`src/rtl/pixel_dispatch_ctrl.sv`:
```
// Frame scan scheduler: raster-scans H_RES x V_RES pixels and hands each one to NUM_ENG engines round-robin.
// Optional macro FRAME_RESTART_EN: frame_go during a scan aborts it and reloads the view.
module pixel_dispatch_ctrl #(
  parameter int           Q       = 21,
  parameter int           N       = 32,
  parameter int           NUM_ENG = 4,
  parameter int           H_RES   = 640,
  parameter int           V_RES   = 480,
  // 2^-8 in the Q-format, i.e. 32'h00002000 for Q=21
  parameter logic [N-1:0] STEP0   = N'(1) << (Q - 8)
) (
  input  logic               clk,
  input  logic               rst,
  input  logic               frame_go,
  input  logic [N-1:0]       start_X,
  input  logic [N-1:0]       start_Y,
  input  logic [1:0]         zoom_level,
  input  logic [NUM_ENG-1:0] eng_ready,
  output logic [NUM_ENG-1:0] eng_valid,
  output logic [15:0]        pix_X,
  output logic [15:0]        pix_Y,
  output logic [N-1:0]       c_re,
  output logic [N-1:0]       c_im,
  output logic               busy,
  output logic               frame_done
);

  localparam int PTR_W = (NUM_ENG > 1) ? $clog2(NUM_ENG) : 1;

  typedef enum logic [1:0] {IDLE, LOAD, ISSUE, DONE} state_t;

  state_t              state_q;
  logic [PTR_W-1:0]    rr_q;
  logic [PTR_W-1:0]    rr_d;
  logic [PTR_W-1:0]    grant_idx;
  logic [PTR_W:0]      rr_sum;
  logic                grant_vld;
  logic                xfer;
  logic                restart;
  logic                eol;
  logic                last_pix;
  logic [15:0]         pix_x_q;
  logic [15:0]         pix_y_q;
  logic [15:0]         pix_x_d;
  logic [15:0]         pix_y_d;
  logic signed [N-1:0] start_x_q;
  logic signed [N-1:0] step_q;
  logic signed [N-1:0] c_re_q;
  logic signed [N-1:0] c_im_q;
  logic signed [N-1:0] c_re_d;
  logic signed [N-1:0] c_im_d;
  logic                busy_q;
  logic                done_q;

  function automatic logic signed [N-1:0] zoom_step(input logic [1:0] zoom);
    return $signed(STEP0) >>> zoom;
  endfunction

  always_comb begin
    grant_vld = 1'b0;
    grant_idx = '0;
    rr_sum    = '0;
    // Walk offsets farthest-first so the ready engine closest to rr_q wins.
    for (int k = NUM_ENG - 1; k >= 0; k--) begin
      rr_sum = {1'b0, rr_q} + (PTR_W + 1)'(k);
      if (rr_sum >= (PTR_W + 1)'(NUM_ENG)) begin
        rr_sum = rr_sum - (PTR_W + 1)'(NUM_ENG);
      end
      if (eng_ready[rr_sum[PTR_W-1:0]]) begin
        grant_vld = 1'b1;
        grant_idx = rr_sum[PTR_W-1:0];
      end
    end
  end

  assign xfer = (state_q == ISSUE) && grant_vld;
  assign rr_d = (grant_idx == PTR_W'(NUM_ENG - 1)) ? '0 : grant_idx + 1'b1;

`ifdef FRAME_RESTART_EN
  assign restart = (state_q == ISSUE) && frame_go;
`else
  assign restart = 1'b0;
`endif

  always_comb begin
    eol      = (pix_x_q == 16'(H_RES - 1));
    last_pix = eol && (pix_y_q == 16'(V_RES - 1));
    if (eol) begin
      // Imaginary axis points up the screen, so each new line steps c_im down.
      pix_x_d = '0;
      pix_y_d = pix_y_q + 16'd1;
      c_re_d  = start_x_q;
      c_im_d  = c_im_q - step_q;
    end else begin
      pix_x_d = pix_x_q + 16'd1;
      pix_y_d = pix_y_q;
      c_re_d  = c_re_q + step_q;
      c_im_d  = c_im_q;
    end
  end

  always_ff @(posedge clk) begin
    if (rst) begin
      state_q   <= IDLE;
      rr_q      <= '0;
      pix_x_q   <= '0;
      pix_y_q   <= '0;
      start_x_q <= '0;
      step_q    <= '0;
      c_re_q    <= '0;
      c_im_q    <= '0;
      busy_q    <= 1'b0;
      done_q    <= 1'b0;
    end else begin
      done_q <= 1'b0;
      case (state_q)
        IDLE: begin
          if (frame_go) begin
            state_q <= LOAD;
            busy_q  <= 1'b1;
          end
        end
        LOAD: begin
          start_x_q <= $signed(start_X);
          step_q    <= zoom_step(zoom_level);
          pix_x_q   <= '0;
          pix_y_q   <= '0;
          c_re_q    <= $signed(start_X);
          c_im_q    <= $signed(start_Y);
          state_q   <= ISSUE;
        end
        ISSUE: begin
          if (xfer) begin
            rr_q <= rr_d;
          end
          // The final pixel leaves its coordinates on the outputs instead of wrapping past the frame.
          if (xfer && !last_pix) begin
            pix_x_q <= pix_x_d;
            pix_y_q <= pix_y_d;
            c_re_q  <= c_re_d;
            c_im_q  <= c_im_d;
          end
          if (restart) begin
            state_q <= LOAD;
          end else if (xfer && last_pix) begin
            state_q <= DONE;
            busy_q  <= 1'b0;
            done_q  <= 1'b1;
          end
        end
        DONE: begin
          state_q <= IDLE;
        end
        default: begin
          state_q <= IDLE;
        end
      endcase
    end
  end

  assign eng_valid  = xfer ? (NUM_ENG'(1) << grant_idx) : '0;
  assign pix_X      = pix_x_q;
  assign pix_Y      = pix_y_q;
  assign c_re       = c_re_q;
  assign c_im       = c_im_q;
  assign busy       = busy_q;
  assign frame_done = done_q;

endmodule

```
`config.mk`:
```
export PLATFORM = asap7
export DESIGN_NAME = pixel_dispatch_ctrl
export DESIGN_NICKNAME = d
export VERILOG_FILES = /design/src/rtl/pixel_dispatch_ctrl.sv
export SDC_FILE = /design/constraint.sdc
export NUM_CORES = 1
export LEC_CHECK = 0
export BUFFER_PORTS_ARGS = -buffer_cell BUFx3_ASAP7_75t_R
export CORE_UTILIZATION = 55
export CORNER = BC
export DETAILED_ROUTE_END_ITERATION = 10
export PLACE_DENSITY_LB_ADDON = 0.12
export SYNTH_ARGS = -nofsm -noshare
export SYNTH_HDL_FRONTEND = slang
export SYNTH_SLANG_ARGS = --single-unit
```
`constraint.sdc`:
```
# times in ps, capacitances in fF
create_clock -name clk -period 370 [get_ports clk]
set_input_delay 37 -clock clk [delete_from_list [all_inputs] [get_ports clk]]
set_output_delay 37 -clock clk [all_outputs]
set_load 2 [all_outputs]
```
==> results of run 1 <==
-- sequential cells by signal (all words and copies together), names as in the netlist --
register and flops:
pix_X 16, rr_q 2, c_im 32, busy 1, frame_done 1, c_re 32, step_q 4, state_q 2
start_x_q 32, pix_Y 16
-- final timing paths --
| path | endpoint | from |
|---|---|---|
| hold reg to reg | pix_X[11]$_SDFFE_PP0P_ | pix_X[11]$_SDFFE_PP0P_ |
| setup reg to reg | c_im[19]$_SDFFE_PP0P_ | pix_X[10]$_SDFFE_PP0P_ |
| hold / removal | c_re[18]$_SDFFE_PP0P_ | start_X[18] |
| setup / recovery | c_im[19]$_SDFFE_PP0P_ | pix_X[10]$_SDFFE_PP0P_ |
-- synth_stat cells, types with 6 or more instances --
cell | count | area [um2]
AO21x1 | 66 | 5.774
INVx1 | 131 | 5.730
BUFx2 | 43 | 3.135
OAI22x1 | 7 | 1.021
AND4x1 | 15 | 1.531
OR2x2 | 13 | 1.137
AND2x2 | 30 | 2.624
OA21x2 | 30 | 3.062
OAI21x1 | 17 | 1.983
OR4x1 | 11 | 1.123
OA211x2 | 42 | 4.899
OA222x2 | 11 | 1.925
AO221x1 | 13 | 1.895
NOR2x1 | 35 | 3.062
OR3x1 | 39 | 3.412
AOI21x1 | 16 | 1.866
AO22x1 | 6 | 0.7873
AND3x1 | 41 | 3.587
AO32x1 | 22 | 2.566
NAND2x1 | 63 | 5.511
XNOR2x2 | 26 | 4.170
DFFHQNx1 | 138 | 40.24
-- cells by family (layout without fill, tap and decap cells) --
| kind of cell | Yosys count | after routing |
|---|---|---|
| compound gates | 244 | 244 |
| simple gates | 263 | 263 |
| buf+inv | 181 | 389 |
| flops | 138 | 138 |
| fa+ha+maj | 5 | 5 |
| xor+xnor | 31 | 31 |
-- power groups by stage --
stage | Sequential, uW | Combinational, uW | Clock [uW]
6_report | 628 | 266 | 689
5_1_grt | 629 | 277 | 707
3_5_place_dp | 645 | 254 | 0
3_3_place_gp | 645 | 253 | 0
2_1_floorplan | 642 | 190 | 0
4_1_cts | 628 | 265 | 692
-- final cells by class --
class,instances,area [um2]
Clock buffer,23,5.424
Clock inverter,9,0.8019
Fill cell,1072,59.79
Inverter,131,5.730
Multi-Input combinational cell,543,58.47
Sequential cell,138,40.24
Tap cell,102,2.974
Timing Repair Buffer,226,19.16
-- timing repair --
action	CTS	global route
setup endpoints to repair	0	0
hold buffers	40	2
hold endpoints to repair	57	2
-- metal layers --
metal	up-vias	GRT usage, %	part of all wire [%]	wire (um)
M5	0	3.406	3.7	92
M6	0	0	0	0
M4	101	3.266	11	284
M3	584	22.46	46	1157
M2	4585	28.17	39	963
M7	-	0	0	0
M1	3392	-	-	-
-- stage by stage --
stage | total power (uW) | std cells
2_1_floorplan | 831.7 | 862
3_3_place_gp | 898.6 | 1098
3_5_place_dp | 899.3 | 1098
4_1_cts | 1586 | 1170
5_1_grt | 1614 | 1172
6_report | 1583 | 1172
-- worst max-delay path, cell delays in order, from the launching register on --
cell      delay [ps]
DFFHQNx1          49
AND4x1            27
AND5x2            40
AND5x1            36
OR3x1             40
NAND2x1           57
NAND2x1           25
AO222x2           22
==> impl_metrics.ini, run 1 <==
[cells_and_area]
diodes = 0
layout_commonest_cell = BUFx3
layout_common_cells = BUFx3, DFFHQNx1, INVx1
nets = 1131
stdcell_area_um2 = 132.8
layout-drive-gt1-share_pct = 40.19
fin_util_pct = 68.95
syn2layout_area_growth_pct = 22.49

[status]
outcome = finished, final reports clean

[place]
placed_area_um2 = 123.5
port_buffers = 174
place.gp.congestion = 0.5966
dp.final_hpwl_um = 1778
dp_slack_ps = 56.70

[sta]
min_period_ps = 316.2
rsz0062_at_grt = false
finalMaxSlewViolations = 0
tightest_slew_ps = 142.2
setup_slack_ps = 53.78
finalHoldViolCount = 0
max_freq_mhz = 3162
setup_tns_ps = 0
maxSlewHeadroom_pct = 55.57
whs_ps = 1.779
min_period_over_period_pct = 85.46
fin_worst_skew_ps = 5.373
setup_viol = 0

[global_routing]
track_usage_pct = 11.72
grt_pass1_vias = 8136
grt_first_pass_wirelength_um = 3962
grt_overflow = 0
grt_max_degree = 62

[pwr]
pwr-share-comb_pct = 16.8
p_sw_uw = 406.4
leakage_uw = 0.08980
ir_drop_v = 0.004032
seqPwrFrac_pct = 39.7
power.density_nw_per_um2 = 11920
p_sw_share_pct = 25.68
p_int_uw = 1176
clkPwrFrac_pct = 43.5

[logic_synthesis]
synth_comb_area_leader = compound AO/OA/AOI/OAI gates
synth_xor_area_share_pct = 4.613
ys_seq_elements = 138
avgSynthCellArea_um2 = 0.1258
yosys_warnings = 1
async_reset_ff_share_pct = 0
synth_compound_area_share_pct = 26.17
ys_seq_area_share_pct = 37.12
synth_simple_gate_area_share_pct = 22.42
syn_area_um2 = 108.4
syn_inst = 862
ys_types = 43
synth-main-ff-cell = DFFHQNx1
synth_fp_nets = 936
synthAdderAreaFrac_pct = 0.6724

[clock_network]
path_clk_slew_ps = 16
cts-resized-gates = 0
h-tree-depth = 4
postCtsSetupBuffers = 0
cts-root-buf = BUFx4
clkSinkCount = 138
cts_buffer_depth = 2
clk_latency_ps = 63
cts_made_buffers = 17
cts_tree = done

[die]
rows = 51
die-area_um2 = 257.3
die_h_um = 16.04
core_area_um2 = 192.6
io_pins = 175
start_util_pct = 56.30
die_width_um = 16.04

[detailed_routing]
postRouteAntennaNets = 0
drcViolationCount = 0
routed_wl_um = 2497
dr.pass1.iters = 4
viasPerCell = 7.391
vias = 8662
wl_per_cell_um = 2.131
drt_iter0_drc = 187

[worst_hold_path]
hold_path_class = input port to flop
hold_path_depth = 4

[job]
cap_viol_max_count = 0

[worst_setup_path]
critPathKind = flop to flop
r2r_slack_ps = 54
crit_path_end_kind = flop
crit_fanout = 13
cp-start-kind = flop
r2r_cells = 7
cp_data_arrival_time_ps = 368
required_ps = 422
(Power assumes the default switching activity.)
==> run 2: changes to the inputs <==
PLACE_DENSITY = 0.81   (was not set)
PLACE_DENSITY_LB_ADDON = not set   (was 0.12)
==> run 2 against run 1 <==
Register-to-register slack worse by 8 ps. Clock power down 7.5%. Combinational power about the same. Global-route usage up 0.18 points. Die area unchanged. Maximum frequency down 2.4%. Clock-buffer cell count up 5. Design area down 0.42%. Worst setup slack worse by 7.9 ps. Highest routed layer unchanged.
==> impl_metrics.ini, run 2 (synthesis gave the netlist of run 1 again) <==
[status]
outcome = finished, final reports clean

[pwr]
p_sw_share_pct = 24.76
seqPwrFrac_pct = 41.0
ir_drop_v = 0.004975
power.density_nw_per_um2 = 11590
leakage_uw = 0.08916
pwr-share-comb_pct = 17.4
p_int_uw = 1153
p_sw_uw = 379.4
clkPwrFrac_pct = 41.6

[cells_and_area]
syn2layout_area_growth_pct = 21.97
layout-drive-gt1-share_pct = 40.07
layout_common_cells = BUFx3, DFFHQNx1, INVx1
diodes = 0
fin_util_pct = 68.67
filler_cell_count = 983
layout_commonest_cell = BUFx3
nets = 1131

[place]
dp_slack_ps = 54.24
port_buffers = 174
place.gp.congestion = 0.5674
dp.final_hpwl_um = 1779

[clock_network]
clk_latency_ps = 63
cts_tree = done
cts_made_buffers = 17
clkSinkCount = 138
h-tree-depth = 4
path_clk_slew_ps = 12
cts_buffer_depth = 2
cts-root-buf = BUFx4

[worst_setup_path]
worst_r2r_endpoint = c_re[15]$_SDFFE_PP0P_
setup.worst_path.start = pix_X[3]$_SDFFE_PP0P_
cp-start-kind = flop
slowest_delay_ps = 57
cp_slowest_cell = AND4x1
crit_path_end_kind = flop
cpMostUsedCell = NOR2x1
critPathKind = flop to flop
r2r_slack_ps = 46
r2r_start = pix_X[3]$_SDFFE_PP0P_
crit_chain = OR4x1 > NOR2x1 > AND4x1 > OR2x2 > NAND2x1 > OA211x2 > NOR2x1
crit_fanout = 20
required_ps = 420
r2r_cells = 7
cp_data_arrival_time_ps = 374

[detailed_routing]
routed-wl-m4_um = 291
wl_per_cell_um = 2.186
wl_m3_um = 1234
viasPerCell = 7.491
dr.pass1.iters = 4
drcViolationCount = 0
m2Wirelength_um = 931
routed_wl_um = 2558
drt_iter0_drc = 214
vias = 8764
postRouteAntennaNets = 0

[worst_hold_path]
worstHoldEndpoint = c_re[23]$_SDFFE_PP0P_
hp-start = start_X[23]
hold_path_depth = 3
hold_path_class = input port to flop

[global_routing]
use_m3_pct = 23.58
m2_usage_pct = 27.00
grtUsagem4_pct = 3.538
track_usage_pct = 11.90
grt_max_degree = 67
grt_pass1_vias = 8025
grt_first_pass_wirelength_um = 3992
grt_overflow = 0
top_usage_layer = M2

[sta]
setup_viol = 0
tightest_slew_ps = 158.2
maxSlewHeadroom_pct = 50.56
finalMaxSlewViolations = 0
setup_tns_ps = 0
setup_slack_ps = 45.87
min_period_over_period_pct = 87.60
min_period_ps = 324.1
finalHoldViolCount = 0
fin_worst_skew_ps = 4.218
max_freq_mhz = 3085
rsz0062_at_grt = false
whs_ps = 2.193

[die]
die-area_um2 = 257.3
die_width_um = 16.04
core_area_um2 = 192.6
start_util_pct = 56.30
die_h_um = 16.04
rows = 51
io_pins = 175

[job]
cap_viol_max_count = 0
==> run 2: area by class of cell <==
class	count	area [um2]	share of cell area [%]
Multi-Input combinational cell	543	58.47	44.21
Sequential cell	138	40.24	30.43
Timing Repair Buffer	226	19.19	14.51
Inverter	131	5.730	4.333
Clock buffer	28	5.468	4.134
Tap cell	102	2.974	2.249
Clock inverter	2	0.1750	0.1323
==> run 2: worst max-delay path: cells and delay by family (launching register included) <==
kind | cells | cell delay (ps)
AOI/OAI and AO/OA | 1 | 38
DFF | 1 | 47
and+or+nand+nor | 6 | 219
==> run 2: what timing repair did <==
action | 4_1_cts | 5_1_grt
resized for setup | 0 | 0
hold buffers | 40 | 4
setup buffers | 0 | 0
hold endpoints to repair | 56 | 5
==> run 2: worst max-delay path by stage <==
stage                     slack [ps]  cells past startpoint               endpoint
after floorplan                   88                      9  c_re[30]$_SDFFE_PP0P_
after global placement            60                      7  c_re[15]$_SDFFE_PP0P_
after detailed placement          54                      7  c_re[15]$_SDFFE_PP0P_
after CTS                         51                      7  c_re[15]$_SDFFE_PP0P_
after global routing              34                      7  c_re[15]$_SDFFE_PP0P_
final                             46                      7  c_re[15]$_SDFFE_PP0P_
==> run 2: power by group through the flow <==
stage	combinational, uW	clock [uW]	sequential, uW
global placement	252	0	645
finish	267	637	629
CTS	264	641	629
global route	277	658	630
detailed placement	253	0	645
floorplan	190	0	642
==> run 2: through the flow <==
step	total power [uW]	cell area, um2	std cells
global placement	896.5	123.4	1096
global route	1565	132.2	1170
floorplan	831.7	108.4	862
CTS	1534	131.9	1166
detailed placement	898.3	123.4	1096
finish	1533	132.2	1170
==> run 2: metal layers <==
metal / part of all wire, % / vias up
M1: - / 3389
M2: 36 / 4620
M3: 48 / 632
M4: 11 / 123
M5: 3.9 / 0
M6: 0 / 0
M7: 0 / -
